--- config.mk ---
export PLATFORM = asap7
export DESIGN_NAME = onehot_addr_sequencer
export DESIGN_NICKNAME = d
export VERILOG_FILES = /design/src/rtl/onehot_addr_sequencer.sv
export SDC_FILE = /design/constraint.sdc
export NUM_CORES = 1
export LEC_CHECK = 0
export BUFFER_PORTS_ARGS = -buffer_cell BUFx2_ASAP7_75t_R
export CORE_MARGIN = 1.2
export CORE_UTILIZATION = 55
export CORNER = BC
export CTS_BUF_LIST = BUFx8_ASAP7_75t_R
export CTS_CLUSTER_DIAMETER = 25
export DETAILED_ROUTE_END_ITERATION = 7
export PLACE_DENSITY = 0.78
export SLEW_MARGIN = 25
export SYNTH_ARGS = -nofsm -noshare
export SYNTH_HDL_FRONTEND = slang
export SYNTH_SLANG_ARGS = --single-unit
--- constraint.sdc ---
# times in ps, capacitances in fF
create_clock -name clk -period 400 [get_ports clk]
set_input_delay 80 -clock clk [delete_from_list [all_inputs] [get_ports clk]]
set_output_delay 80 -clock clk [all_outputs]
set_load 1 [all_outputs]
--- src/rtl/onehot_addr_sequencer.sv ---
// One-hot write-address ring sequencer with pass counting and run FSM.
// Optional ONEHOT_CHECK_EN adds a sticky onehot_err integrity flag.
module onehot_addr_sequencer #(
  parameter int N      = 15,
  parameter int PASSES = 1,
  parameter int IDXW   = 4
) (
  input  logic            clk,
  input  logic            rst_n,
  input  logic            clr,
  input  logic            load,
  input  logic [IDXW-1:0] load_idx,
  input  logic            start,
  input  logic            en,
  input  logic            dir,
  output logic [N-1:0]    count,
  output logic [IDXW-1:0] idx,
  output logic            wrap,
  output logic            busy,
`ifdef ONEHOT_CHECK_EN
  output logic            onehot_err,
`endif
  output logic            done
);

  typedef enum logic [1:0] {
    IDLE = 2'd0,
    RUN  = 2'd1,
    DONE = 2'd2
  } state_t;

  localparam logic [IDXW-1:0] LAST = IDXW'(N - 1);
  localparam logic [IDXW:0]   NW   = (IDXW + 1)'(N);
  localparam logic [N-1:0]    ONE  = N'(1);
  localparam logic [7:0]      PMAX = 8'(PASSES);

  state_t          state_q, state_d;
  logic [IDXW-1:0] idx_d, origin_q, origin_d, nxt;
  logic [N-1:0]    count_d;
  logic [7:0]      pcnt_q, pcnt_d;
  logic            wrap_d;
  logic            load_ok, start_ok;

  assign load_ok  = load && ({1'b0, load_idx} < NW);
  assign start_ok = start && (state_q != RUN);

  // Neighbour on the ring, wrapping mod N in both directions
  always_comb begin
    nxt = idx;
    if (dir) nxt = (idx == '0) ? LAST : idx - IDXW'(1);
    else     nxt = (idx == LAST) ? '0 : idx + IDXW'(1);
  end

  always_comb begin
    state_d  = state_q;
    idx_d    = idx;
    origin_d = origin_q;
    pcnt_d   = pcnt_q;
    wrap_d   = 1'b0;
    if (clr) begin
      state_d  = IDLE;
      idx_d    = LAST;
      origin_d = LAST;
      pcnt_d   = '0;
    end else if (load_ok) begin
      state_d = IDLE;
      idx_d   = load_idx;
      pcnt_d  = '0;
    end else if (start_ok) begin
      state_d  = RUN;
      origin_d = idx;
      pcnt_d   = '0;
    end else if (state_q == RUN && en) begin
      idx_d = nxt;
      if (nxt == origin_q) begin
        wrap_d = 1'b1;
        pcnt_d = pcnt_q + 8'd1;
        if (pcnt_q + 8'd1 == PMAX) state_d = DONE;
      end
    end
    count_d = ONE << idx_d;
  end

  always_ff @(posedge clk or negedge rst_n) begin
    if (!rst_n) begin
      state_q  <= IDLE;
      idx      <= LAST;
      count    <= ONE << LAST;
      origin_q <= LAST;
      pcnt_q   <= '0;
      wrap     <= 1'b0;
    end else begin
      state_q  <= state_d;
      idx      <= idx_d;
      count    <= count_d;
      origin_q <= origin_d;
      pcnt_q   <= pcnt_d;
      wrap     <= wrap_d;
    end
  end

  assign busy = (state_q == RUN);
  assign done = (state_q == DONE);

`ifdef ONEHOT_CHECK_EN
  logic bad, err_d;

  assign bad = ($countones(count) != 1)
            || (count != (ONE << idx))
            || (load && !load_ok);

  always_comb begin
    err_d = onehot_err | bad;
    if (clr) err_d = 1'b0;
  end

  always_ff @(posedge clk or negedge rst_n) begin
    if (!rst_n) onehot_err <= 1'b0;
    else        onehot_err <= err_d;
  end
`endif

endmodule
==> summary.md, run 1 <==
| Metric | Value |
|---|---|
| Run status | finished clean |
| Final period utilization | 0.7167 |
| Area of the mapped netlist | 30.02 µm² |
| Final ANT Viol Nets | 0 |
| Max clock buf depth | 2 |
| WHS | approximately 43 ps |
| H-tree Lvls | 2 |
| Post-DR wirelength/cell | around 1.7 µm |
| Antenna Cells | 0 |
| Initial Util | 0.5823 |
| Router iterations before antenna repair | 3 |
| Nets | roughly 290 |
| Synth Flop Type | DFFASRHQNx1 |
| RSZ-0062 raised after global routing | false |
| Post-Syn Instances | roughly 210 |
| Die area | around 96 µm² |
| Depth of the worst register-to-register path | 7 |
| First-pass GRT wire length | approximately 900 µm |
| Crit Path Max Fanout | 12 |
| Startpoint Class | register |
| Crit path launch | idx[2]$_DFF_PN1_ |
| GR Overflow Total | 0 |
| Number of global-route vias before repair | approximately 1,900 |
| Cell Rows | 26 |
| Area of the multi-input gates | approximately 14 µm² |
| Pwr Density | between 7000 and 8000 nW/µm² |
| Place WS | roughly 97 ps |
| Fraction of layout instances using a drive strength above 1 | 0.3188 |
| Synth top area cells | DFFASRHQNx1 (43%), AND4x2 (5.8%), AND3x1 (4.7%), AO21x1 (4.7%), INVx1 (4.5%) |
| Vias per cell | 6.695 |
| Final Setup Violations | 0 |
| Clock Latency Late Sink | between 30 and 40 ps |
| Sequential area share after synthesis | 0.4293 |
| Max-slew violations | 0 |
| Setup bufs post-CTS | 0 |
| I/O pin count | 33 |
| Fraction of registers with async set/reset | 1.000 |
| Filler Cells Inserted | 281 |
| DRC | 0 |
| Clock transition at path regs | 12 ps |
| Period minus WS final | 286.7 ps |
| Syn avg cell area | between 0.1 and 0.15 µm² |
| R2R setup slack | approximately 110 ps |
| Placer Congestion | 0.5397 |
| CTS tree | done |
| RR Endpoint | pcnt_q[5]$_DFFE_PN0P_ |
| Total global-route track usage | 0.07174 |
| Critical Path RT | about 420 ps |
| Hold crit path type | reg -> reg |
| Arr. time, crit path | between 300 and 400 ps |
| Setup crit end | pcnt_q[5]$_DFFE_PN0P_ |
| HPWL after detailed placement | slightly above 400 µm |
| CORE AREA | 51.55 µm² |
| Final wirelength | 546 µm |
| Crit end category | register |
| Reg2reg start | idx[2]$_DFF_PN1_ |
| Die X-Extent | 9.787 µm |
| Netlist cell types | 39 |
| Utilization after layout | 0.6881 |
| Post-CTS Hold Buffers | 0 |
| Total CTS buffers | 5 |
| Root buffer cell | BUFx8 |
| Clock sinks | 34 |
| Initial DRC count | 31 |
| Share of the synthesized area in the top cell type | 0.4293 |
| Seq cells post-synth | 34 |
| Area Growth Syn to Fin | 18.16% |
| Maximum clock rate | 3488 MHz |
| Clock skew | ~2.4 ps |
| Overall power | between 0.2 and 0.3 mW |
| Port bufs | 32 |
| Reg area | between 10 and 15 µm² |
| Worst Slack Setup Final | approximately 110 ps |
| Post-synth top area cell | DFFASRHQNx1 |
| Max-Cap Viols | 0 |
| Pleak | between 15 and 20 nW |
| Vias | between 2,000 and 2,500 |
| CP Class | reg -> reg |
| Pin count of the biggest net entering global routing | 35 |
| Setup TNS | 0 ps |
| CTS resizes | 0 |
| Chip height | ~9.8 µm |
| Final hold vios | 0 |
| Syn. warnings | 1 |
| Slew margin rel. | 0.6211 |
| Worst slew pin tran | between 100 and 150 ps |
| Maximum vdd drop | 2.913 mV |
## metrics by stage
stage / area [µm²] / instances
after global routing: 35.47 / 328
after CTS: 35.47 / 328
after global placement: 34.35 / 320
final: 35.47 / 328
after detailed placement: 34.35 / 320
after floorplan: 31.46 / 244
## where the power goes
part	internal [mW]	switching, mW
clock	0.0609	0.0513
sequential	0.0863	0.00481
combinational	0.0235	0.0366
total	0.171	0.0928
## cell type report
type	instances	area share
Clock buffer	5	0.02466
Clock inverter	3	0.006987
Inverter	36	0.04727
Multi-Input combinational cell	132	0.4073
Sequential cell	34	0.3633
Tap cell	52	0.04275
Tie cell	34	0.04192
Timing Repair Buffer	32	0.06576
## layout by cell type, fill, tap and decap left out, types with 3 or more instances in the layout
cell	n
DFFASRHQNx1	34
TIEHIx1	34
BUFx2	32
INVx1	31
AND3x1	16
AO21x1	16
AND4x2	15
NAND2x1	12
NOR2x1	10
OR4x1	7
AOI21x1	6
OA211x2	6
NAND3x1	5
OR3x1	5
BUFx8	5
INVx2	4
AND2x2	4
OR2x2	4
OA21x2	3
INVx4	3
OAI21x1	3
## Yosys cell counts, types with 2 or more instances
| master | n |
|---|---|
| OA21x2 | 3 |
| DFFASRHQNx1 | 34 |
| NAND2x1 | 12 |
| OR2x2 | 4 |
| NAND3x1 | 5 |
| INVx2 | 4 |
| INVx1 | 31 |
| AND3x1 | 16 |
| NOR2x1 | 10 |
| OA211x2 | 6 |
| AND4x2 | 15 |
| OR4x1 | 7 |
| BUFx6f | 3 |
| OR3x1 | 5 |
| AO21x1 | 16 |
| OA31x2 | 2 |
| AND2x2 | 4 |
| AOI221x1 | 2 |
| XNOR2x2 | 2 |
| AOI21x1 | 6 |
| OAI21x1 | 3 |
| BUFx2 | 2 |
| NOR3x1 | 2 |
| AND5x1 | 2 |
## critical path, cell delays in order, from the launching register on
cell         delay (ps)
DFFASRHQNx1          72
OR4x2                42
OA211x2              29
XOR2x2               26
NAND2x1               9
AOI211x1             40
AND5x1               38
AO21x1               13
## cells by family (layout without fill, tap and decap cells)
group / Yosys count / count (layout) / synth area share
simple gates: 88 / 88 / 0.3006
compound gates: 41 / 41 / 0.1646
flops: 34 / 34 / 0.4293
xor+xnor: 3 / 3 / 0.01603
buf+inv: 44 / 76 / 0.08791
other cells: 1 / 34 / 0.001457
## worst min path at each step
| stage | from | end | slack (ps) | cells after the start |
|---|---|---|---|---|
| 2_1_floorplan | state_q[1]$_DFFE_PN0P_ | state_q[1]$_DFFE_PN0P_ | 42 | 1 |
| 3_3_place_gp | state_q[1]$_DFFE_PN0P_ | state_q[1]$_DFFE_PN0P_ | 43 | 1 |
| 3_5_place_dp | state_q[1]$_DFFE_PN0P_ | state_q[1]$_DFFE_PN0P_ | 44 | 1 |
| 4_1_cts | state_q[1]$_DFFE_PN0P_ | state_q[1]$_DFFE_PN0P_ | 44 | 1 |
| 5_1_grt | state_q[1]$_DFFE_PN0P_ | state_q[1]$_DFFE_PN0P_ | 46 | 1 |
| 6_report | state_q[1]$_DFFE_PN0P_ | state_q[1]$_DFFE_PN0P_ | 43 | 1 |
## per-layer routing
metal  vias to the layer above  routed length (µm)  track usage
M7                           -                   0            0
M6                           0                   0            0
M5                           0                  24      0.02721
M4                          25                  47      0.02331
M3                         130                 265       0.1338
M2                        1217                 209       0.1674
M1                         824                   -            -
## sequential cells by signal (all words and copies together) (netlist names)
signal	count
count	15
idx	4
origin_q	4
pcnt_q	8
state_q	2
wrap	1
Power figures use the tool's default switching activity.
==> run 2, diff against run 1 <==
ABC_AREA = 1   (was not set)
CORE_UTILIZATION = 54   (was 55)
PLACE_DENSITY = 0.8   (was 0.78)
clock period = 230 ps   (was 400 ps; I/O delays follow)
==> summary.md, run 2 <==
| Metric | Value |
|---|---|
| Startpoint Class | register (unchanged) |
| Seq cells post-synth | 34 (unchanged) |
| Area of the multi-input gates | 17.74 µm² (was 14.45 µm²) |
| Cell Rows | 28 (was 26) |
| Syn. warnings | 1 (unchanged) |
| CTS tree | done (unchanged) |
| Pleak | 22.67 nW (was 17.23 nW) |
| Internal power | 0.3205 mW (was 0.1707 mW) |
| HPWL after detailed placement | 483.2 µm (was 404.7 µm) |
| Initial Util | 0.5697 (was 0.5823) |
| Pwr Density | 12,200 nW/µm² (was 7427 nW/µm²) |
| Root buffer cell | BUFx8 (unchanged) |
| First-pass GRT wire length | 1.036 mm (was 896 µm) |
| Final Setup Violations | 0 (unchanged) |
| Top reg by flops | count (unchanged) |
| I/O pin count | 33 (unchanged) |
| Clock transition at path regs | 13 ps (was 12 ps) |
| Overall power | 0.5164 mW (was 0.2634 mW) |
| Critical Path, Cell by Cell | BUFx6f > BUFx3 > NAND3x1 > OAI21x1 > AOI21x1 > XOR2x2 > NAND2x1 > OAI21x1 > BUFx3 > OAI21x1 (was OR4x2 > OA211x2 > XOR2x2 > NAND2x1 > AOI211x1 > AND5x1 > AO21x1) |
| Crit path launch | idx[1]$_DFF_PN1_ (was idx[2]$_DFF_PN1_) |
| Max stage delay on crit path | 42 ps (was 72 ps) |
| M4 WL | 58 µm (was 47 µm) |
| Max clock buf depth | 2 (unchanged) |
| Number of global-route vias before repair | 2,270 (was 1,889) |
| DRC | 0 (unchanged) |
| Period minus WS final | 225.6 ps (was 286.7 ps) |
| Syn avg cell area | 0.1338 µm² (was 0.1423 µm²) |
| Router iterations before antenna repair | 4 (was 3) |
| Critical path buffer and inverter count | 3 (was 0) |
| Total global-route track usage | 0.07278 (was 0.07174) |
| Area of the mapped netlist | 33.72 µm² (was 30.02 µm²) |
| Seq pwr share | 0.300 (was 0.346) |
| Reg2reg start | idx[1]$_DFF_PN1_ (was idx[2]$_DFF_PN1_) |
| Hold crit path type | in -> async (was reg -> reg) |
| Filler Cells Inserted | 286 (was 281) |
| Clock skew | 2.144 ps (was 2.363 ps) |
| Final period utilization | 0.9807 (was 0.7167) |
| Post-Syn Instances | 252 (was 211) |
| Placer Congestion | 0.5553 (was 0.5397) |
| Maximum clock rate | 4434 MHz (was 3488 MHz) |
| Post-synth top cells | INVx1 (41), DFFASRHQNx1 (34), NOR2x1 (33) (was DFFASRHQNx1 (34), INVx1 (31), AND3x1 (16), AO21x1 (16), AND4x2 (15)) |
| Nets | 357 (was 286) |
| Worst slew pin tran | 80.27 ps (was 121.2 ps) |
| Routed M2 length | 208 µm (was 209 µm) |
| Chip height | 10.30 µm (was 9.787 µm) |
| Synth Flop Type | DFFASRHQNx1 (unchanged) |
| Vias per cell | 5.926 (was 6.695) |
| Final hold vios | 0 (unchanged) |
| Top delay family on crit path | buffers and inverters (was simple AND/OR/NAND/NOR gates) |
| CP Class | reg -> reg (unchanged) |
| Fraction of layout instances using a drive strength above 1 | 0.3141 (was 0.3188) |
| Port bufs | 32 (unchanged) |
| Most frequent cell after synthesis | INVx1 (was DFFASRHQNx1) |
| Critical Path RT | 251 ps (was 422 ps) |
| Fraction of registers with async set/reset | 1.000 (unchanged) |
| Max reg flops | 15 (unchanged) |
| Post-synth top area cell | DFFASRHQNx1 (unchanged) |
| Post-CTS Hold Buffers | 0 (unchanged) |
| Slew margin rel. | 0.7492 (was 0.6211) |
| Clock Latency Late Sink | 36 ps (was 37 ps) |
| Reg area | 12.89 µm² (unchanged) |
| Clock share of power | 0.378 (was 0.426) |
| Clock sinks | 34 (unchanged) |
| Total CTS buffers | 5 (unchanged) |
| Vias | 2,388 (was 2,196) |
| Die X-Extent | 10.30 µm (was 9.787 µm) |
| RSZ-0062 raised after global routing | true (was false) |
| Netlist cell types | 32 (was 39) |
| Commonest non-fill, non-tap cell in the layout | INVx1 |
| Crit Path Max Fanout | 9 (was 12) |
| Run status | finished clean (unchanged) |
| Area Growth Syn to Fin | 25.51% (was 18.16%) |
| Comb pwr share | 0.322 (was 0.228) |
| Pin count of the biggest net entering global routing | 24 (was 35) |
| GR Overflow Total | 0 (unchanged) |
| Synth top area cells | DFFASRHQNx1 (38%), NOR2x1 (8.6%), NAND2x1 (7.0%), OAI21x1 (6.9%), AOI21x1 (5.9%) (was DFFASRHQNx1 (43%), AND4x2 (5.8%), AND3x1 (4.7%), AO21x1 (4.7%), INVx1 (4.5%)) |
| H-tree Lvls | 2 (unchanged) |
| Most frequent CP cell | OAI21x1 |
| Final wirelength | 610 µm (was 546 µm) |
| Post-DR wirelength/cell | 1.514 µm (was 1.665 µm) |
| Arr. time, crit path | 247 ps (was 309 ps) |
| Share of the synthesized area in the top cell type | 0.3822 (was 0.4293) |
| Commonest cells after routing, fill and taps aside | INVx1 (41), DFFASRHQNx1 (34), TIEHIx1 (34) (was DFFASRHQNx1 (34), TIEHIx1 (34), BUFx2 (32)) |
| Max-Cap Viols | 0 (unchanged) |
| Final ANT Viol Nets | 0 (unchanged) |
| Maximum vdd drop | 4.405 mV (was 2.913 mV) |
| Largest regs | count x15, pcnt_q x8 (unchanged) |
| Max-slew violations | 0 (unchanged) |
| Die area | 106.1 µm² (was 95.79 µm²) |
| Sequential area share after synthesis | 0.3822 (was 0.4293) |
| Slowest cell on the critical path | DFFASRHQNx1 (unchanged) |
| Net Sw Frac | 0.3794 (was 0.3521) |
| Crit end category | register (unchanged) |
| Initial DRC count | 56 (was 31) |
| CORE AREA | 59.19 µm² (was 51.55 µm²) |
| DR WL M3 | 327 µm (was 265 µm) |
| Sw Pwr | 0.1959 mW (was 0.09276 mW) |
| Utilization after layout | 0.7150 (was 0.6881) |
| Antenna Cells | 0 (unchanged) |
## run 2: cell types whose count changed after synthesis, moves of 7 or more
cell	previous run	this run
NOR2x1	10	33
OAI21x1	3	20
AND4x2	15	0
NAND2x1	12	27
AOI21x1	6	17
AND3x1	16	6
INVx1	31	41
AO21x1	16	7
OR4x1	7	0
## run 2: per-layer routing
metal	part of all wire	global-route usage	up-vias
M7	0	0	-
M6	0	0	0
M5	0.028	0.01581	0
M4	0.095	0.02716	25
M3	0.54	0.1548	139
M2	0.34	0.1542	1289
M1	-	-	935
## run 2: cell type report
type                            count  area share
Inverter                           52     0.06166
Clock buffer                        5     0.02067
Timing Repair Buffer               58      0.1144
Tie cell                           34     0.03514
Multi-Input combinational cell    161      0.4192
Clock inverter                      3    0.005856
Tap cell                           56     0.03858
Sequential cell                    34      0.3045
## run 2: logic make-up (layout without fill, tap and decap cells)
family	Yosys count	count (layout)	share of synthesized area
flops	34	34	0.3822
simple gates	97	97	0.2931
buf+inv	57	118	0.09901
xor+xnor	9	9	0.04367
other cells	1	34	0.001297
compound gates	54	55	0.1807
## run 2: power by group through the flow
stage          registers, mW  clock network, mW  logic [mW]
4_1_cts                0.156              0.198       0.157
3_5_place_dp           0.159                  0       0.155
5_1_grt                0.155              0.206       0.174
6_report               0.155              0.195       0.166
2_1_floorplan          0.158                  0       0.122
3_3_place_gp           0.159                  0       0.154
## run 2: path summary, 6_finish.rpt
path | endpoint | slack, ps | cells past startpoint
max | pcnt_q[3]$_DFFE_PN0P_ | 4 | 10
min reg2reg | pcnt_q[3]$_DFFE_PN0P_ | 42 | 1
min | count[4]$_DFF_PN0_ | 19 | 1
min in group clk | pcnt_q[3]$_DFFE_PN0P_ | 42 | 1
max in group asynchronous | pcnt_q[5]$_DFFE_PN0P_ | 155 | 2
max reg2reg | pcnt_q[3]$_DFFE_PN0P_ | 4 | 10
## run 2: repair_timing
action,4_1_cts,5_1_grt
resized for setup,0,4
endpoints found under the setup margin,2,12
setup buffers,0,7
cloned,1,0
pin swaps,1,14
## run 2: per-stage QoR
stage	instance area [µm²]	setup WS (ps)	setup TNS [ps]	instances	hold slack [ps]
global placement	40.23	5.699	0	387	41.28
finish	42.33	4.445	0	403	19.08
CTS	41.47	3.356	0	396	20.84
detailed placement	40.23	1.977	0	387	41.70
floorplan	35.17	5.294	0	285	20.21
global route	42.33	-2.418	-10.13	403	19.17
==> run 3, diff against run 2 <==
CORE_ASPECT_RATIO = 1.5   (was not set)
==> summary.md, run 3 (synthesized netlist as in run 2, its figures left out) <==
| Metric | Value |
|---|---|
| Most frequent CP cell | OAI21x1 (unchanged) |
| Total CTS buffers | 5 (unchanged) |
| WHS | 28.27 ps (was 19.08 ps) |
| I/O pin count | 33 (unchanged) |
| Max-Cap Viols | 0 (unchanged) |
| Final hold vios | 0 (unchanged) |
| Slew margin rel. | 0.6315 (was 0.7492) |
| Critical path buffer and inverter count | 3 (unchanged) |
| GR Overflow Total | 0 (unchanged) |
| HPWL after detailed placement | 517.2 µm (was 483.2 µm) |
| Initial DRC count | 23 (was 56) |
| Die area | 106.9 µm² (was 106.1 µm²) |
| Initial Util | 0.5601 (was 0.5697) |
| Vias | 2,343 (was 2,388) |
| Number of global-route vias before repair | 2,295 (was 2,270) |
| Commonest non-fill, non-tap cell in the layout | INVx1 (unchanged) |
| Run status | finished clean (unchanged) |
| Max clock buf depth | 2 (unchanged) |
| Pwr Density | 12,100 nW/µm² (was 12,200 nW/µm²) |
| Reg2reg start | idx[0]$_DFF_PN0_ (was idx[1]$_DFF_PN1_) |
| Fin cells | 418 (was 403) |
| Startpoint Class | register (unchanged) |
| RR Endpoint | pcnt_q[4]$_DFFE_PN0P_ (was pcnt_q[3]$_DFFE_PN0P_) |
| Final Setup Violations | 0 (unchanged) |
| Crit end category | register (unchanged) |
| Vias per cell | 5.605 (was 5.926) |
| Fraction of layout instances using a drive strength above 1 | 0.3218 (was 0.3141) |
| CORE AREA | 60.22 µm² (was 59.19 µm²) |
| Depth of the worst register-to-register path | 11 (was 10) |
| Post-DR wirelength/cell | 1.529 µm (was 1.514 µm) |
| Critical Path, Cell by Cell | BUFx6f > INVx3 > NOR2x1 > AOI21x1 > OAI21x1 > XOR2x1 > NOR2x1 > NAND2x1 > OAI21x1 > BUFx3 > OAI21x1 (was BUFx6f > BUFx3 > NAND3x1 > OAI21x1 > AOI21x1 > XOR2x2 > NAND2x1 > OAI21x1 > BUFx3 > OAI21x1) |
| Comb pwr share | 0.322 (about the same) |
| RSZ-0062 raised after global routing | true (unchanged) |
| Total global-route track usage | 0.07591 (was 0.07278) |
| Clock sinks | 34 (unchanged) |
| Placer Congestion | 0.5640 (was 0.5553) |
| Crit Path Max Fanout | 8 (was 9) |
| DRC | 0 (unchanged) |
| Antenna Cells | 0 (unchanged) |
| Sw Pwr | 0.1967 mW (was 0.1959 mW) |
| Seq pwr share | 0.300 (about the same) |
| Largest regs | count x15, pcnt_q x8 (unchanged) |
| Clock Latency Late Sink | 36 ps (about the same) |
| Final ANT Viol Nets | 0 (unchanged) |
| Root buffer cell | BUFx8 (unchanged) |
| R2R setup slack | 4 ps (about the same) |
| Top reg by flops | count (unchanged) |
| Pleak | 22.90 nW (was 22.67 nW) |
| CTS tree | done (unchanged) |
| Die X-Extent | 8.852 µm (was 10.30 µm) |
| Worst slew pin tran | 117.9 ps (was 80.27 ps) |
| Placed cell count | 401 (was 387) |
| Nets | 358 (was 357) |
| First-pass GRT wire length | 1.057 mm (was 1.036 mm) |
| Final wirelength | 639 µm (was 610 µm) |
| Max reg flops | 15 (unchanged) |
| Pin count of the biggest net entering global routing | 35 (was 24) |
| Clock transition at path regs | 12 ps (was 13 ps) |
| Internal power | 0.3216 mW (was 0.3205 mW) |
| Maximum vdd drop | 3.981 mV (was 4.405 mV) |
| Router iterations before antenna repair | 3 (was 4) |
| Port bufs | 32 (unchanged) |
| Top delay family on crit path | compound AO/OA/AOI/OAI gates (was buffers and inverters) |
| Chip height | 12.08 µm (was 10.30 µm) |
| Slowest cell on the critical path | DFFASRHQNx1 (unchanged) |
| Max stage delay on crit path | 42 ps (about the same) |
| Critical Path RT | 252 ps (was 251 ps) |
| Net Sw Frac | 0.3795 (was 0.3794) |
| Area Growth Syn to Fin | 27.02% (was 25.51%) |
| Clock share of power | 0.378 (about the same) |
| Cell Rows | 35 (was 28) |
| Period minus WS final | 225.7 ps (was 225.6 ps) |
| Clock skew | 1.633 ps (was 2.144 ps) |
| Final period utilization | 0.9815 (was 0.9807) |
| H-tree Lvls | 2 (unchanged) |
| Arr. time, crit path | 248 ps (was 247 ps) |
| CP Class | reg -> reg (unchanged) |
| Maximum clock rate | 4430 MHz (was 4434 MHz) |
| Commonest cells after routing, fill and taps aside | INVx1 (41), DFFASRHQNx1 (34), TIEHIx1 (34) (unchanged) |
| Max-slew violations | 0 (unchanged) |
| Hold crit path type | in -> async (unchanged) |
==> run 3: stage by stage <==
| step | setup WS [ps] | utilization | instance area (µm²) | TNS [ps] | power (mW) |
|---|---|---|---|---|---|
| after floorplan | 5.294 | - | 35.17 | 0 | 0.2808 |
| after global placement | 3.926 | 0.6739 | 40.58 | 0 | 0.3120 |
| after detailed placement | 1.710 | 0.6739 | 40.58 | 0 | 0.3128 |
| after CTS | 0.5302 | 0.6949 | 41.84 | 0 | 0.5086 |
| after global routing | -2.600 | 0.7114 | 42.84 | -9.127 | 0.5345 |
| final | 4.250 | 0.7114 | 42.84 | 0 | 0.5183 |
==> run 3: layout make-up <==
type                       count  area (µm²)
multi-input combinational    160       17.69
fill                         303       17.38
sequential                    34       12.89
timing repair buffer          60       5.016
inverter                      52       2.595
tap                           70       2.041
tie                           34       1.487
clock buffer                   5      0.8748
clock inverter                 3      0.2479
==> run 3: worst max-delay path by stage <==
stage,start,to,slack [ps],cells past startpoint
2_1_floorplan,idx[1]$_DFF_PN1_,state_q[1]$_DFFE_PN0P_,5,10
3_3_place_gp,idx[2]$_DFF_PN1_,pcnt_q[4]$_DFFE_PN0P_,4,10
3_5_place_dp,idx[2]$_DFF_PN1_,pcnt_q[4]$_DFFE_PN0P_,2,10
4_1_cts,idx[0]$_DFF_PN0_,pcnt_q[4]$_DFFE_PN0P_,0.5,11
5_1_grt,idx[0]$_DFF_PN0_,state_q[0]$_DFFE_PN0P_,-3,12
6_report,idx[0]$_DFF_PN0_,pcnt_q[4]$_DFFE_PN0P_,4,11
==> run 3: power by group through the flow <==
stage,combinational (mW),clock [mW],sequential [mW]
after floorplan,0.122,0,0.158
after global placement,0.152,0,0.160
after detailed placement,0.153,0,0.160
after CTS,0.156,0.197,0.156
after global routing,0.174,0.205,0.156
final,0.167,0.196,0.155
==> run 3: routing by layer <==
metal	vias to the layer above	wire (µm)	share of wire	track usage
M7	-	0	0	0
M6	0	0	0	0
M5	0	22	0.034	0.02242
M4	29	43	0.067	0.01931
M3	117	379	0.59	0.1832
M2	1261	195	0.31	0.1373
M1	936	-	-	-
==> run 3: repair_timing <==
item | in CTS | in global routing
gates resized for setup | 0 | 6
cloned | 0 | 0
pin swaps | 0 | 19
hold buffers | 0 | 0
endpoints found under the setup margin | 4 | 7
setup buffers | 1 | 8
